$ cat src/rtl/breakout_pkg.sv
// Shared types and constants for the breakout game controller slice.
package breakout_pkg;

  localparam int unsigned NUM_COLS       = 5;
  localparam int unsigned BLOCKS_PER_COL = 8;
  localparam int unsigned COL_CNT_W      = 6;
  localparam int unsigned COL_IDX_W      = 3;
  localparam int unsigned SCORE_W        = 10;

  typedef enum logic [2:0] {
    StIdle  = 3'd0,
    StServe = 3'd1,
    StPlay  = 3'd2,
    StMiss  = 3'd3,
    StOver  = 3'd4,
    StWin   = 3'd5
  } state_e;

endpackage

$ cat src/rtl/breakout_game_ctrl_if.sv
// Column bus between the block columns (master) and the game controller (slave):
// per-column bounce requests and cleared counts in, granted hit out.
interface breakout_game_ctrl_if #(
  parameter int unsigned NUM_COLS = breakout_pkg::NUM_COLS
);

  logic [NUM_COLS-1:0]                       col_moveU;
  logic [NUM_COLS-1:0]                       col_moveD;
  logic [NUM_COLS-1:0]                       col_moveL;
  logic [NUM_COLS-1:0]                       col_moveR;
  logic [breakout_pkg::COL_CNT_W*NUM_COLS-1:0] col_count;
  logic                                      hit_valid;
  logic [breakout_pkg::COL_IDX_W-1:0]        hit_col;

  modport master (
    output col_moveU, col_moveD, col_moveL, col_moveR, col_count,
    input  hit_valid, hit_col
  );

  modport slave (
    input  col_moveU, col_moveD, col_moveL, col_moveR, col_count,
    output hit_valid, hit_col
  );

endinterface

$ cat src/rtl/breakout_hit_arb.sv
// Picks one requesting column per cycle. Fixed priority (lowest index) by default;
// round-robin with a next-start pointer when BREAKOUT_HIT_ARB_RR_EN is defined.
module breakout_hit_arb #(
  parameter int unsigned NUM_COLS = breakout_pkg::NUM_COLS
) (
  input  logic                               clk,
  input  logic                               reset,
  input  logic [NUM_COLS-1:0]                i_req,
  output logic                               o_valid,
  output logic [breakout_pkg::COL_IDX_W-1:0] o_idx
);
  import breakout_pkg::*;

`ifdef BREAKOUT_HIT_ARB_RR_EN
  // r_ptr is the column the next search starts from (last grant + 1).
  logic [COL_IDX_W-1:0] r_ptr;
  logic [COL_IDX_W-1:0] w_cand;
  int unsigned          w_j;

  always_comb begin
    o_valid = 1'b0;
    o_idx   = '0;
    w_cand  = '0;
    w_j     = 0;
    for (int k = NUM_COLS - 1; k >= 0; k--) begin
      w_j    = (int unsigned'(r_ptr) + int unsigned'(k)) % NUM_COLS;
      w_cand = COL_IDX_W'(w_j);
      if (i_req[w_cand]) begin
        o_valid = 1'b1;
        o_idx   = w_cand;
      end
    end
  end

  always_ff @(posedge clk) begin
    if (reset) begin
      r_ptr <= '0;
    end else if (o_valid) begin
      r_ptr <= (o_idx == COL_IDX_W'(NUM_COLS - 1)) ? '0 : o_idx + COL_IDX_W'(1);
    end
  end
`else
  logic w_unused_clk_rst;
  assign w_unused_clk_rst = clk ^ reset;

  always_comb begin
    o_valid = 1'b0;
    o_idx   = '0;
    for (int k = NUM_COLS - 1; k >= 0; k--) begin
      if (i_req[k]) begin
        o_valid = 1'b1;
        o_idx   = COL_IDX_W'(k);
      end
    end
  end
`endif

endmodule

$ cat src/rtl/breakout_game_ctrl.sv
// Breakout game controller: serve/play/miss FSM, lives, score and column hit grants.
// Define BREAKOUT_HIT_ARB_RR_EN for round-robin hit arbitration.
module breakout_game_ctrl #(
  parameter int unsigned NUM_COLS       = breakout_pkg::NUM_COLS,
  parameter int unsigned BLOCKS_PER_COL = breakout_pkg::BLOCKS_PER_COL,
  parameter int unsigned LIVES          = 3,
  parameter int unsigned MISS_Y         = 470,
  parameter int unsigned SERVE_FRAMES   = 60
) (
  input  logic                 clk,
  input  logic                 reset,
  input  logic                 start,
  input  logic                 frame_tick,
  input  logic [10:0]          ball_y_b,
  breakout_game_ctrl_if.slave  col_bus,
  output logic                 board_reset,
  output logic                 ball_reset,
  output logic                 ball_en,
  output logic                 dir_x,
  output logic                 dir_y,
  output logic [1:0]           lives,
  output logic [9:0]           score,
  output logic [2:0]           state
);
  import breakout_pkg::*;

  localparam int unsigned SERVE_W = (SERVE_FRAMES > 1) ? $clog2(SERVE_FRAMES) : 1;
  localparam logic [SCORE_W-1:0] WIN_SCORE = SCORE_W'(NUM_COLS * BLOCKS_PER_COL);

  state_e               r_state;
  logic [1:0]           r_lives;
  logic [SCORE_W-1:0]   r_score;
  logic [SERVE_W-1:0]   r_serve_cnt;
  logic                 r_dir_x;
  logic                 r_dir_y;
  logic                 r_ball_en;
  logic                 r_ball_reset;
  logic                 r_board_reset;
  logic                 r_hit_valid;
  logic [COL_IDX_W-1:0] r_hit_col;

  logic [NUM_COLS-1:0]  w_req;
  logic                 w_gnt_valid;
  logic [COL_IDX_W-1:0] w_gnt_idx;
  logic [SCORE_W-1:0]   w_score_sum;
  logic                 w_miss;

  // Requests are masked outside PLAY so no grant (and no direction change) can occur.
  assign w_req = (col_bus.col_moveU | col_bus.col_moveD | col_bus.col_moveL | col_bus.col_moveR)
               & {NUM_COLS{r_state == StPlay}};
  assign w_miss = frame_tick && (ball_y_b >= 11'(MISS_Y));

  breakout_hit_arb #(
    .NUM_COLS (NUM_COLS)
  ) u_hit_arb (
    .clk     (clk),
    .reset   (reset),
    .i_req   (w_req),
    .o_valid (w_gnt_valid),
    .o_idx   (w_gnt_idx)
  );

  always_comb begin
    w_score_sum = '0;
    for (int i = 0; i < NUM_COLS; i++) begin
      w_score_sum = w_score_sum + SCORE_W'(col_bus.col_count[COL_CNT_W*i +: COL_CNT_W]);
    end
  end

  always_ff @(posedge clk) begin
    if (reset) r_score <= '0;
    else       r_score <= w_score_sum;
  end

  always_ff @(posedge clk) begin
    if (reset) begin
      r_state       <= StIdle;
      r_lives       <= '0;
      r_serve_cnt   <= '0;
      r_dir_x       <= 1'b1;
      r_dir_y       <= 1'b0;
      r_ball_en     <= 1'b0;
      r_ball_reset  <= 1'b0;
      r_board_reset <= 1'b1;
      r_hit_valid   <= 1'b0;
      r_hit_col     <= '0;
    end else begin
      r_ball_reset <= 1'b0;
      r_hit_valid  <= 1'b0;
      // Absolute writes; opposing bits on the same axis leave that axis alone.
      if (w_gnt_valid) begin
        r_hit_valid <= 1'b1;
        r_hit_col   <= w_gnt_idx;
        if (col_bus.col_moveU[w_gnt_idx] != col_bus.col_moveD[w_gnt_idx]) begin
          r_dir_y <= col_bus.col_moveD[w_gnt_idx];
        end
        if (col_bus.col_moveL[w_gnt_idx] != col_bus.col_moveR[w_gnt_idx]) begin
          r_dir_x <= col_bus.col_moveR[w_gnt_idx];
        end
      end
      case (r_state)
        StIdle: begin
          if (start) begin
            r_state       <= StServe;
            r_lives       <= 2'(LIVES);
            r_dir_x       <= 1'b1;
            r_dir_y       <= 1'b0;
            r_ball_reset  <= 1'b1;
            r_board_reset <= 1'b0;
          end
        end
        StServe: begin
          if (frame_tick) begin
            if (r_serve_cnt == SERVE_W'(SERVE_FRAMES - 1)) begin
              r_state     <= StPlay;
              r_serve_cnt <= '0;
              r_ball_en   <= 1'b1;
            end else begin
              r_serve_cnt <= r_serve_cnt + SERVE_W'(1);
            end
          end
        end
        StPlay: begin
          if (r_score == WIN_SCORE) begin
            r_state   <= StWin;
            r_ball_en <= 1'b0;
          end else if (w_miss) begin
            r_state   <= StMiss;
            r_ball_en <= 1'b0;
          end
        end
        StMiss: begin
          r_lives      <= r_lives - 2'd1;
          r_ball_reset <= 1'b1;
          r_state      <= (r_lives == 2'd1) ? StOver : StServe;
        end
        StOver, StWin: begin
          if (start) begin
            r_state       <= StIdle;
            r_board_reset <= 1'b1;
          end
        end
        default: begin
          r_state       <= StIdle;
          r_ball_en     <= 1'b0;
          r_board_reset <= 1'b1;
        end
      endcase
    end
  end

  assign col_bus.hit_valid = r_hit_valid;
  assign col_bus.hit_col   = r_hit_col;
  assign board_reset       = r_board_reset;
  assign ball_reset        = r_ball_reset;
  assign ball_en           = r_ball_en;
  assign dir_x             = r_dir_x;
  assign dir_y             = r_dir_y;
  assign lives             = r_lives;
  assign score             = r_score;
  assign state             = r_state;

endmodule
$ cat src/flat_wrapper.sv
// flat-port wrapper written by rule: the top's interface ports become plain ports
module breakout_game_ctrl_flat import breakout_pkg::*;
#(
  parameter int unsigned NUM_COLS       = breakout_pkg::NUM_COLS,
  parameter int unsigned BLOCKS_PER_COL = breakout_pkg::BLOCKS_PER_COL,
  parameter int unsigned LIVES          = 3,
  parameter int unsigned MISS_Y         = 470,
  parameter int unsigned SERVE_FRAMES   = 60
)
  (clk, reset, start, frame_tick, ball_y_b, board_reset, ball_reset, ball_en, dir_x, dir_y, lives, score, state, col_bus_col_moveU, col_bus_col_moveD, col_bus_col_moveL, col_bus_col_moveR, col_bus_col_count, col_bus_hit_valid, col_bus_hit_col);
  breakout_game_ctrl_if #(.NUM_COLS(NUM_COLS)) col_bus_i ();
  input  logic clk;
  input  logic reset;
  input  logic start;
  input  logic frame_tick;
  input  logic [10:0] ball_y_b;
  output logic board_reset;
  output logic ball_reset;
  output logic ball_en;
  output logic dir_x;
  output logic dir_y;
  output logic [1:0] lives;
  output logic [9:0] score;
  output logic [2:0] state;
  input wire logic [$bits(col_bus_i.col_moveU)-1:0] col_bus_col_moveU;
  input wire logic [$bits(col_bus_i.col_moveD)-1:0] col_bus_col_moveD;
  input wire logic [$bits(col_bus_i.col_moveL)-1:0] col_bus_col_moveL;
  input wire logic [$bits(col_bus_i.col_moveR)-1:0] col_bus_col_moveR;
  input wire logic [$bits(col_bus_i.col_count)-1:0] col_bus_col_count;
  output wire logic [$bits(col_bus_i.hit_valid)-1:0] col_bus_hit_valid;
  output wire logic [$bits(col_bus_i.hit_col)-1:0] col_bus_hit_col;
  assign col_bus_i.col_moveU = col_bus_col_moveU;
  assign col_bus_i.col_moveD = col_bus_col_moveD;
  assign col_bus_i.col_moveL = col_bus_col_moveL;
  assign col_bus_i.col_moveR = col_bus_col_moveR;
  assign col_bus_i.col_count = col_bus_col_count;
  assign col_bus_hit_valid = col_bus_i.hit_valid;
  assign col_bus_hit_col = col_bus_i.hit_col;
  breakout_game_ctrl #(.NUM_COLS(NUM_COLS), .BLOCKS_PER_COL(BLOCKS_PER_COL), .LIVES(LIVES), .MISS_Y(MISS_Y), .SERVE_FRAMES(SERVE_FRAMES)) u_core (.clk(clk), .reset(reset), .start(start), .frame_tick(frame_tick), .ball_y_b(ball_y_b), .col_bus(col_bus_i), .board_reset(board_reset), .ball_reset(ball_reset), .ball_en(ball_en), .dir_x(dir_x), .dir_y(dir_y), .lives(lives), .score(score), .state(state));
endmodule
$ cat config.mk
export PLATFORM = ihp-sg13g2
export DESIGN_NAME = breakout_game_ctrl_flat
export DESIGN_NICKNAME = d
export VERILOG_FILES = /design/src/rtl/breakout_pkg.sv /design/src/rtl/breakout_game_ctrl_if.sv /design/src/rtl/breakout_hit_arb.sv /design/src/rtl/breakout_game_ctrl.sv /design/src/flat_wrapper.sv
export SDC_FILE = /design/constraint.sdc
export NUM_CORES = 1
export LEC_CHECK = 0
export ABC_AREA = 1
export BUFFER_PORTS_ARGS = -buffer_cell sg13g2_buf_2
export CORE_MARGIN = 22
export CORE_UTILIZATION = 40
export DETAILED_ROUTE_END_ITERATION = 8
export GPL_TIMING_DRIVEN = 0
export PLACE_DENSITY = 0.73
export SYNTH_ARGS = -nofsm -noshare
export SYNTH_HDL_FRONTEND = slang
export SYNTH_HIERARCHICAL = 1
export SYNTH_SLANG_ARGS = --single-unit
export TNS_END_PERCENT = 5
$ cat constraint.sdc
create_clock -name clk -period 2.33 [get_ports clk]
set_input_delay 0.233 -clock clk [delete_from_list [all_inputs] [get_ports clk]]
set_output_delay 0.233 -clock clk [all_outputs]
set_load 0.02 [all_outputs]
**Word level (Yosys, flattened, before mapping)**

Index checks and enable logic that the tools add are counted.

- Add/sub/neg operators: 6
- Bitwise logic cells: 6
- Mux-type cells: 48
- Reduce and logical (&&, ||, !) cells: 11
- $lt $le $gt $ge: 2
- Equality and inequality tests: 15

Operator list:

| kind | number |
|---|---|
| 2-to-1 mux 3 bit | 12 |
| adder 10 x 6 -> 10 bit | 3 |
| 2-to-1 mux 1 bit | 25 |
| bitwise OR 5 bit | 3 |
| one-hot mux 3 bit (5 select lines) | 1 |
| binary-select mux 1 bit (select 3 bit) | 4 |
| greater-or-equal comparator 11 x 9 -> 1 bit (second input constant) | 1 |
| == test 10 x 6 -> 1 bit (second input constant) | 1 |
| adder 6 x 6 -> 7 bit | 1 |
| adder 6 x 1 -> 6 bit (second input constant) | 1 |
| == test 3 x 2 -> 1 bit (second input constant) | 2 |
| == test 3 bit (second input constant) | 2 |
| == test 6 bit (second input constant) | 1 |
| 2-to-1 mux 6 bit | 1 |
| != test 2 bit (second input constant) | 3 |
| one-hot mux 1 bit (3 select lines) | 2 |
| AND 5 bit | 1 |
| AND reduction 5 bit | 1 |
| less-than comparator 3 x 4 -> 1 bit (second input constant) | 1 |
| one-hot mux 2 bit (2 select lines) | 1 |
| AND reduction 2 bit | 2 |
| AND reduction 4 bit | 1 |
| OR reduction 4 bit | 1 |
| == test 3 x 1 -> 1 bit (second input constant) | 1 |
| other kinds (14) | 16 |

- Bits of input ports: 65
- Word-level logic and storage cells: 99
- Output and inout bits: 24
- Register bits after elaboration: 30

**Longest topological paths before layout**

Gate-level depths: netlist (run 1).

- Depth in word-level cells: 16
- Depth in mapped cells: 23
- Depth with buffers taken out: 23

**Modules after synthesis**

Netlist (run 1), hierarchy kept.

By module, submodules not included:

| module | area each (um2) | seq. area each (um2) | instances | cells an instance |
|---|---|---|---|---|
| breakout_game_ctrl | 4,169.3 | 1,420.7 | 1 | 347 |
| breakout_hit_arb | 90.7 | 0.0 | 1 | 11 |

**Least setup slack after synthesis (run 1)**

No wires, ideal clock.

- Kind: in2reg
- From: input col_bus_col_count[2]
- To: register u_core.r_score[7] (netlist: u_core/score[7])
- Stages: 18
- Data required time: 2,212 ps
- Slack: 644 ps
- Arrival time: 1,568 ps
- Setup time: 118 ps
- Buffers on the path: 0
- Path through: inv_1 > nand2_2 > nand3_1 > nand2_2 > xnor2_1 > xnor2_1 > xor2_1 > xnor2_1 > xnor2_1 > nand2_2 > nand2_2 > nand2_2 > nand2_2 > nand2_2 > nand2_2 > nand3_1 > nand2_1 > nor2_2

- Word-level cells in the longest chain between the ends: 4

RTL lines:

| element | line | text |
|---|---|---|
| start, declared | flat_wrapper.sv:29 | `input wire logic [$bits(col_bus_i.col_count)-1:0] col_bus_col_count;` |
| adder 6 x 6 -> 7 bit | breakout_game_ctrl.sv:66 | `w_score_sum = w_score_sum + SCORE_W'(col_bus.col_count[COL_CNT_W*i +: COL_CNT_W]);` |
| adder 10 x 6 -> 10 bit (3 in series) | breakout_game_ctrl.sv:66 |  |
| end signal, assigned | breakout_game_ctrl.sv:72 | `else r_score <= w_score_sum;` |
| end, declared | breakout_game_ctrl.sv:32 | `logic [SCORE_W-1:0] r_score;` |

Every way passes these cells.
A chain may end at the register's enable or synchronous reset.

**Final worst setup path (run 1)**

- From: register u_core.r_state[1] (netlist: u_core/state[1])
- To: register u_core.r_dir_y (netlist: u_core/dir_y)

- Elaborated cells between the ends (all ways): 22
- Classes of those cells: eq/ne (2); mux (18); bitwise (1); reduce/logical (1)

RTL lines:

| element | line | text |
|---|---|---|
| start, declared | breakout_game_ctrl.sv:30 | `state_e r_state;` |
| start signal, assigned | breakout_game_ctrl.sv:77 | `r_state <= StIdle;` |
| start signal, assigned | breakout_game_ctrl.sv:104 | `r_state <= StServe;` |
| start signal, assigned | breakout_game_ctrl.sv:115 | `r_state <= StPlay;` |
| == test 3 x 2 -> 1 bit * | breakout_game_ctrl.sv:50 | `& {NUM_COLS{r_state == StPlay}};` |
| AND 5 bit * | breakout_game_ctrl.sv:50 |  |
| net u_core.w_req[3] | breakout_game_ctrl.sv:42 | `logic [NUM_COLS-1:0] w_req;` |
| 2-to-1 mux 3 bit * (4 in series) | breakout_hit_arb.sv:50 | `if (i_req[k]) begin` |
| net u_core.w_gnt_idx[0] | breakout_game_ctrl.sv:44 | `logic [COL_IDX_W-1:0] w_gnt_idx;` |
| binary-select mux 1 bit (select 3 bit) (on tied branches) | breakout_game_ctrl.sv:94, breakout_game_ctrl.sv:95 |  |
| 2-to-1 mux 1 bit (on tied branches) | breakout_game_ctrl.sv:94, breakout_game_ctrl.sv:95 |  |
| != test 1 bit | breakout_game_ctrl.sv:94 | `if (col_bus.col_moveU[w_gnt_idx] != col_bus.col_moveD[w_gnt_idx]) begin` |
| 2-to-1 mux 1 bit * | breakout_game_ctrl.sv:94 |  |
| 2-to-1 mux 1 bit * | breakout_game_ctrl.sv:91 | `if (w_gnt_valid) begin` |
| 2-to-1 mux 1 bit | breakout_game_ctrl.sv:103 | `if (start) begin` |
| 2-to-1 mux 1 bit * | breakout_game_ctrl.sv:101 | `case (r_state)` |
| end signal, assigned | breakout_game_ctrl.sv:95 | `r_dir_y <= col_bus.col_moveD[w_gnt_idx];` |
| end, declared | breakout_game_ctrl.sv:35 | `logic r_dir_y;` |

Mark *: on every way through the listed nets, which the timed path passes. The rest lies on a longest branch. The select of a mux whose other input is x is not followed.

==> flow_summary.json, run 1 <==
{
  "status": "completed",
  "post_cts_resized": 0,
  "die_w_um": 147.2,
  "rsz0062_at_grt": "no",
  "arrival_ns": 2.04,
  "route.detailed.drc": 0,
  "h-tree-depth": 3,
  "leakagePower_nw": 337.2,
  "finalPower_mw": 1.935,
  "placedCellCount": 475,
  "ys_seq_elements": 29,
  "yosysWarnings": 5,
  "slew_violations": 0,
  "finalCritPeriodShare": 0.8339,
  "grt_pass1_vias": 2384,
  "grtUsageTotal": 0.05636,
  "yosys.cell_types.count": 28,
  "initial_core_util": 0.4064,
  "firstDrtPassIters": 4,
  "swShare": 0.3293,
  "n_tap_cell": 0,
  "fanout_violations": 0,
  "clock_power_share": 0.135,
  "syn_to_final_growth_pct": 27.04,
  "seq_power_share": 0.451,
  "synth_area_mm2": 0.004260,
  "multi_input_area_mm2": 0.002446,
  "synth_cells": 358,
  "worstSetupPathType": "reg2reg",
  "avgSynthCellArea_um2": 11.90,
  "dpl.hpwl_um": 7770,
  "p_switching_uw": 637.3,
  "yosysSeqAreaShare": 0.3335,
  "maxSlewHeadroom": 0.8672,
  "avgViaCountPerCell": 4.949,
  "power_frac_comb": 0.414,
  "routed-via-count": 2410,
  "nets": 551,
  "gp_congestion": 0.5809,
  "fin_skew_ns": 0.005267,
  "core_mm2": 0.01048,
  "cts_buffer_depth": 2,
  "tns_ns": 0,
  "ff_latch_area_mm2": 0.001421,
  "synth_top_area_frac": 0.3335,
  "worstPathMaxFanout": 8,
  "cts_root_buffer": "buf_4",
  "cts_buffers": 9,
  "n_fill_cell": 652,
  "cp.required_ns": 2.42,
  "cts_tree": "built",
  "cp-start-kind": "flip-flop",
  "intPower_mw": 1.298,
  "grt_first_pass_wirelength_um": 13890,
  "peakVddDrop_uv": 6638,
  "end_kind": "flip-flop",
  "insertion_delay_ns": 0.22,
  "synth_flop_cell": "dfrbpq_1",
  "n_antenna_cell": 0,
  "grt_max_degree": 9,
  "grt_overflow_total": 0,
  "max_freq_ghz": 0.5147,
  "cts_setup_buffers": 0,
  "synth_top_cells_by_area": "dfrbpq_1, inv_1, nand2_1",
  "drt-total-wl_um": 8843,
  "top_level_ports": 89,
  "clk_pin_slew_ns": 0.03,
  "die_area_mm2": 0.02167,
  "hold_buffers": 0,
  "synth_most_common_cell": "inv_1",
  "maxCapViolCount": 0,
  "drive_gt1_frac": 0.2320,
  "hold_viol": 0,
  "num_rows": 27,
  "antenna_found_initial": 0,
  "whs_ns": 0.1949,
  "power_density_mw_per_mm2": 357.6,
  "wl_per_cell_um": 18.16,
  "tightestPinTransition_ns": 0.3329,
  "antenna_left": 0,
  "period_minus_slack_ns": 1.943,
  "fin_cells": 487,
  "die_h_um": 147.2,
  "min_path_type": "in2reg",
  "synth_area_leader_cell": "dfrbpq_1",
  "synth_common_cells": "inv_1, nand2_1, a21oi_1, nor2_1, dfrbpq_1",
  "cts.sinks": 29,
  "drtIter0Drc": 97,
  "setup_violations": 0,
  "io_buffers": 86
}
==> flip-flops by register name (all words and copies together) (netlist names) <==
register and flops:
u_core/score 9, u_core/r_serve_cnt 6, u_core/col_bus.hit_col 3, u_core/state 3, u_core/lives 2, u_core/ball_en 1, u_core/ball_reset 1, u_core/board_reset 1
u_core/col_bus.hit_valid 1, u_core/dir_x 1, u_core/dir_y 1
==> placed cells by master, fill, tap and decap left out, drive strengths merged <==
| cell type | n |
|---|---|
| a22oi | 4 |
| xnor2 | 16 |
| nor2b | 14 |
| nand2b | 9 |
| and3 | 1 |
| or2 | 3 |
| dfrbpq | 29 |
| nor2 | 35 |
| a21o | 4 |
| or4 | 1 |
| a21oi | 35 |
| a221oi | 2 |
| nand2 | 59 |
| nor3 | 12 |
| nand3b | 3 |
| nand3 | 25 |
| nor4 | 9 |
| inv | 67 |
| o21ai | 19 |
| mux2 | 1 |
| xor2 | 7 |
| buf | 102 |
| tielo | 1 |
| tiehi | 29 |
==> layer usage <==
| layer | wire length [um] | global-route usage |
|---|---|---|
| Metal5 | 0 | 0 |
| Metal4 | 204 | 0.003887 |
| Metal3 | 3585 | 0.08337 |
| Metal2 | 5053 | 0.1464 |
==> power groups by stage <==
| stage | Clock (mW) | Sequential (mW) | Combinational, mW |
|---|---|---|---|
| 6_report | 0.261 | 0.873 | 0.802 |
| 3_5_place_dp | 0 | 0.882 | 0.802 |
| 4_1_cts | 0.268 | 0.875 | 0.804 |
| 2_1_floorplan | 0 | 0.932 | 0.514 |
| 3_3_place_gp | 0 | 0.878 | 0.778 |
| 5_1_grt | 0.288 | 0.885 | 0.901 |
==> metrics by stage <==
stage / worst slack (ns) / area, um2 / utilization
6_report: 0.3870 / 5412 / 0.5163
4_1_cts: 0.4119 / 5412 / 0.5163
3_5_place_dp: 0.3951 / 5265 / 0.5023
5_1_grt: 0.1558 / 5412 / 0.5163
3_3_place_gp: 0.4547 / 5244 / 0.5002
2_1_floorplan: 0.6444 / 4463 / -
==> critical path, cell delays in order (launching register included) <==
cell and delay, ns:
dfrbpq_1 0.22, inv_1 0.09, nor3_1 0.14, inv_1 0.15
nor2_1 0.13, nand2_1 0.08, a21oi_1 0.07, buf_1 0.10
buf_1 0.16, inv_1 0.17, a21oi_1 0.10, o21ai_1 0.06
nand3_1 0.05, o21ai_1 0.07, nor3_1 0.12, o21ai_1 0.08
nor2b_1 0.05
==> cell families (layout without fill, tap and decap cells) <==
family / Yosys count / after routing / share of synthesized area
other: 2 / 30 / 0.003407
buffers and inverters: 68 / 169 / 0.08902
flip-flops: 29 / 29 / 0.3335
multiplexers: 1 / 1 / 0.004259
AO/OA/AOI/OAI: 64 / 64 / 0.1452
XOR/XNOR: 23 / 23 / 0.07837
AND/OR/NAND/NOR: 171 / 171 / 0.3463
==> cell type report <==
type / count / area share
Multi-Input combinational cell: 259 / 0.4519
Buffer: 4 / 0.005364
Sequential cell: 29 / 0.2625
Tie cell: 30 / 0.04023
Clock inverter: 3 / 0.003017
Clock buffer: 9 / 0.02414
Timing Repair Buffer: 89 / 0.1482
Inverter: 64 / 0.06470
==> path summary, 6_finish.rpt <==
kind,startpoint,cells past startpoint,slack [ns],end
worst max-delay path,u_core/state[1]$_SDFFE_PP0P_,16,0.39,u_core/dir_y$_SDFF_PP0_
worst min-delay path,reset,2,0.19,u_core/lives[1]$_SDFFE_PP0P_
worst max register to register,u_core/state[1]$_SDFFE_PP0P_,16,0.39,u_core/dir_y$_SDFF_PP0_
worst min register to register,u_core/r_serve_cnt[5]$_SDFFE_PP0P_,2,0.30,u_core/r_serve_cnt[5]$_SDFFE_PP0P_
(Power assumes the default switching activity.)
==> run 2: changes to the inputs <==
Settings changed: PLACE_DENSITY 0.73 to 0.75.
Clock period 2.33 ns to 1.7 ns, I/O delays scaled along.
==> flow_summary.json, run 2 (synthesis gave the netlist of run 1 again) <==
{
  "worstPathMaxFanout": 3,
  "place_area_mm2": 0.005265,
  "max_stage_delay_ns": 0.16,
  "cp-endpoint": "u_core/score[7]$_SDFF_PP0_",
  "power_density_mw_per_mm2": 482.7,
  "startpoint": "col_bus_col_count[2]",
  "cts_buffer_depth": 2,
  "maxCapViolCount": 0,
  "finalPower_mw": 2.749,
  "grt_overflow_total": 0,
  "antenna_found_initial": 0,
  "min_path_type": "in2reg",
  "cp_cell_sequence": "buf_16 > inv_4 > nand2_2 > nand3_1 > buf_2 > nand2_2 > xnor2_1 > xnor2_1 > xor2_1 > xnor2_1 > xnor2_1 > nand2_2 > nand2_2 > nand2_2 > nand2_2 > nand2_2 > nand2_2 > nand3_1 > nand2_1 > nor2_2",
  "syn_to_final_growth_pct": 33.69,
  "max_freq_ghz": 0.6306,
  "cp-start-kind": "input pin",
  "peakVddDrop_uv": 8175,
  "cp_top_family": "XOR/XNOR gates",
  "cp.required_ns": 1.81,
  "cts_tree": "built",
  "final_util": 0.5433,
  "final_area_mm2": 0.005695,
  "die_h_um": 147.2,
  "finalCritPeriodShare": 0.9328,
  "setup_violations": 0,
  "ff2ff_path_depth": 16,
  "route.detailed.drc": 0,
  "status": "completed",
  "cp_num_buf_inv": 3,
  "drtIter0Drc": 95,
  "leakagePower_nw": 323.3,
  "fanout_violations": 0,
  "cts_buffers": 9,
  "rr_startpoint": "u_core/state[1]$_SDFFE_PP0P_",
  "insertion_delay_ns": 0.22,
  "largest_register_ffs": 9,
  "wl_per_cell_um": 18.51,
  "rsz0062_at_grt": "yes",
  "antenna_left": 0,
  "num_rows": 27,
  "n_tap_cell": 0,
  "grt_max_degree": 9,
  "end_kind": "flip-flop",
  "core_mm2": 0.01048,
  "die_area_mm2": 0.02167,
  "layout_commonest_cell": "buf_2",
  "grt_pass1_vias": 2389,
  "fin_skew_ns": 0.003133,
  "arrival_ns": 1.69,
  "dpl.hpwl_um": 7742,
  "hp-start": "reset",
  "nets": 558,
  "cpMostUsedCell": "nand2_2",
  "drive_gt1_frac": 0.3097,
  "top_level_ports": 89,
  "routed-via-count": 2466,
  "gp_congestion": 0.5717,
  "die_w_um": 147.2,
  "hold_viol": 0,
  "initial_core_util": 0.4064,
  "worst_path_max_delay_cell": "xor2_1",
  "cts_root_buffer": "buf_4",
  "hold_buffers": 0,
  "slew_violations": 0,
  "n_antenna_cell": 0,
  "io_buffers": 86,
  "drt-total-wl_um": 9144,
  "cts.sinks": 29,
  "firstDrtPassIters": 4,
  "clk_pin_slew_ns": 0.04,
  "period_minus_slack_ns": 1.586,
  "reg2reg_setup_slack_ns": 0.16,
  "critical_path_depth": 20,
  "h-tree-depth": 3,
  "worstSetupPathType": "in2reg",
  "tightestPinTransition_ns": 0.3198,
  "avgViaCountPerCell": 4.992,
  "reg2reg_to": "u_core/dir_y$_SDFF_PP0_",
  "grtUsageTotal": 0.05706,
  "maxSlewHeadroom": 0.8724,
  "n_fill_cell": 643,
  "grt_first_pass_wirelength_um": 13940,
  "mostFrequentLayoutCells": "buf_2, inv_1, nand2_1"
}
-- run 2: cell count changes in the layout (fill, tap and decap cells not counted), sizes merged --
cell  before  now
buf      102  109
-- run 2: metrics by stage --
step	std cells	setup TNS [ns]	hold slack, ns	setup slack [ns]
floorplan	386	0	0.2307	0.03872
global placement	472	-0.3796	0.2758	-0.1088
detailed placement	475	-0.7345	0.2881	-0.2271
CTS	487	0	0.1165	0.02721
global route	494	-0.1104	0.1087	-0.05960
finish	494	0	0.1190	0.1142
-- run 2: worst reg2reg max path, delay by kind of cell, from the launching register on --
| family | cells | stage delay [ns] |
|---|---|---|
| AND/OR/NAND/NOR | 6 | 0.44 |
| flip-flops | 1 | 0.21 |
| AO/OA/AOI/OAI | 4 | 0.34 |
| buffers and inverters | 6 | 0.41 |
-- run 2: metal layers --
metal	vias up	GRT usage	wire, um	share of wire
Metal1	1414	-	-	-
Metal3	60	0.08402	3654	0.40
Metal5	-	0	0	0
Metal2	992	0.1512	5260	0.58
Metal4	0	0.001512	228	0.025
-- run 2: layout make-up --
cell class | count | area (um2) | area share
clock buffers | 9 | 130.6 | 0.02294
multi-input cells | 259 | 2567 | 0.4508
flip-flops and latches | 29 | 1424 | 0.2501
repair buffers | 96 | 936.2 | 0.1644
clock inverters | 3 | 16.33 | 0.002867
plain buffers | 4 | 30.84 | 0.005416
tie cells | 30 | 217.7 | 0.03823
inverters | 64 | 372.0 | 0.06531
-- run 2: power breakdown --
part | total (mW) | internal [mW] | switching [mW]
clock network | 0.356 | 0.198 | 0.158
registers | 1.20 | 1.14 | 0.0622
logic | 1.19 | 0.496 | 0.697
-- run 2: worst min-delay path by stage --
stage	to	slack, ns	cells past startpoint
3_3_place_gp	u_core/ball_en$_SDFFE_PP0P_	0.28	2
5_1_grt	u_core/lives[1]$_SDFFE_PP0P_	0.11	2
6_report	u_core/lives[1]$_SDFFE_PP0P_	0.12	2
2_1_floorplan	u_core/lives[1]$_SDFFE_PP0P_	0.23	1
4_1_cts	u_core/lives[1]$_SDFFE_PP0P_	0.12	2
3_5_place_dp	u_core/ball_en$_SDFFE_PP0P_	0.29	2
-- run 2: repair_timing --
item	in CTS	in global routing
gates resized for setup	9	37
endpoints found under the setup margin	2	5
pin swaps	0	24
setup buffers	0	7
==> run 3: changes to the inputs <==
Settings changed: SETUP_SLACK_MARGIN from default to 0.4.
==> flow_summary.json, run 3 (synthesis gave the netlist of run 1 again) <==
{
  "maxSlewHeadroom": 0.8611,
  "mostFrequentLayoutCells": "buf_2, inv_1, buf_1",
  "gp_congestion": 0.5712,
  "fin_skew_ns": 0.003189,
  "peakVddDrop_uv": 4801,
  "grt_overflow_total": 0,
  "hold_viol": 0,
  "routed-via-count": 2562,
  "die_area_mm2": 0.02167,
  "min_path_cells": 2,
  "num_rows": 27,
  "antenna_found_initial": 0,
  "cts_tree": "built",
  "hold_buffers": 0,
  "nets": 582,
  "firstDrtPassIters": 4,
  "wl_per_cell_um": 18.68,
  "period_minus_slack_ns": 1.645,
  "initial_core_util": 0.4064,
  "drt-total-wl_um": 9674,
  "finalCritPeriodShare": 0.9678,
  "clk_pin_slew_ns": 0.04,
  "layout_commonest_cell": "buf_2",
  "insertion_delay_ns": 0.21,
  "die_h_um": 147.2,
  "drtIter0Drc": 112,
  "grt_pass1_vias": 2444,
  "whs_ns": 0.1255,
  "cts_root_buffer": "buf_4",
  "end_kind": "flip-flop",
  "route.detailed.drc": 0,
  "top_level_ports": 89,
  "grt_max_degree": 9,
  "setup_violations": 0,
  "h-tree-depth": 3,
  "n_antenna_cell": 0,
  "rsz0062_at_grt": "yes",
  "core_mm2": 0.01048,
  "cts_buffers": 9,
  "cp-start-kind": "input pin",
  "ff2ff_path_depth": 15,
  "status": "completed",
  "min_path_type": "in2reg",
  "leakagePower_nw": 307.3,
  "maxCapViolCount": 0,
  "tns_ns": 0,
  "cts_buffer_depth": 2,
  "die_w_um": 147.2,
  "grtUsageTotal": 0.06060,
  "grt_first_pass_wirelength_um": 14740,
  "antenna_left": 0,
  "worstSetupPathType": "in2reg",
  "dpl.hpwl_um": 7578,
  "n_tap_cell": 0,
  "avgViaCountPerCell": 4.946,
  "power_density_mw_per_mm2": 486.7,
  "max_freq_ghz": 0.6078,
  "io_buffers": 86,
  "worstPathMaxFanout": 3,
  "fanout_violations": 0,
  "largest_register_ffs": 9,
  "cp.required_ns": 1.79,
  "syn_to_final_growth_pct": 40.33,
  "cts.sinks": 29,
  "finalPower_mw": 2.910,
  "arrival_ns": 1.73,
  "tightestPinTransition_ns": 0.3483,
  "slew_violations": 0,
  "drive_gt1_frac": 0.3205
}
==> run 3: per-stage QoR <==
step	utilization	cells	area (um2)	worst slack, ns
after global routing	0.5703	518	5978	-0.07276
after floorplan	-	386	4465	0.07743
after CTS	0.5504	515	5770	0.1584
after global placement	0.5003	472	5245	-0.1078
after detailed placement	0.5024	475	5267	-0.1719
final	0.5703	518	5978	0.05474
==> run 3: timing repair <==
item / CTS / global route
pin swaps: 19 / 40
gates resized for setup: 30 / 36
setup endpoints to repair: 14 / 19
setup buffers: 28 / 3
==> run 3: report_power, final <==
| group | internal [mW] | switching (mW) | total [mW] |
|---|---|---|---|
| combinational | 0.595 | 0.760 | 1.36 |
| clock | 0.198 | 0.154 | 0.352 |
| sequential | 1.14 | 0.0628 | 1.20 |
==> run 3: final timing paths <==
kind | from | endpoint | slack (ns)
setup reg to reg | u_core/state[0]$_SDFFE_PP0P_ | u_core/dir_y$_SDFF_PP0_ | 0.16
hold / removal | reset | u_core/lives[1]$_SDFFE_PP0P_ | 0.13
hold reg to reg | u_core/ball_en$_SDFFE_PP0P_ | u_core/ball_en$_SDFFE_PP0P_ | 0.30
setup / recovery | col_bus_col_count[2] | u_core/score[3]$_SDFF_PP0_ | 0.05
==> run 3: layout make-up <==
class / count / area (um2)
buffer: 4 / 30.84
clock buffer: 9 / 130.6
clock inverter: 3 / 16.33
fill: 641 / 4505
inverter: 64 / 388.3
multi-input combinational: 259 / 2593
sequential: 29 / 1426
tie: 30 / 217.7
timing repair buffer: 120 / 1176
==> run 3: worst max-delay path: stages <==
cell and delay [ns]:
buf_16 0.06, nand2_2 0.04, nand3_1 0.14, nand2_2 0.06, xnor2_1 0.11, xnor2_1 0.13, xor2_1 0.18, xnor2_1 0.12
xnor2_1 0.13, buf_1 0.10, buf_1 0.06, buf_1 0.06, buf_1 0.07, buf_1 0.07, buf_1 0.07, o21ai_1 0.08
nor2b_1 0.07
==> run 3: metal layers <==
metal / wire (um) / global-route usage / up-vias
Metal1: - / - / 1465
Metal2: 5693 / 0.1721 / 1034
Metal3: 3646 / 0.08175 / 63
Metal4: 333 / 0 / 0
Metal5: 0 / 0 / -
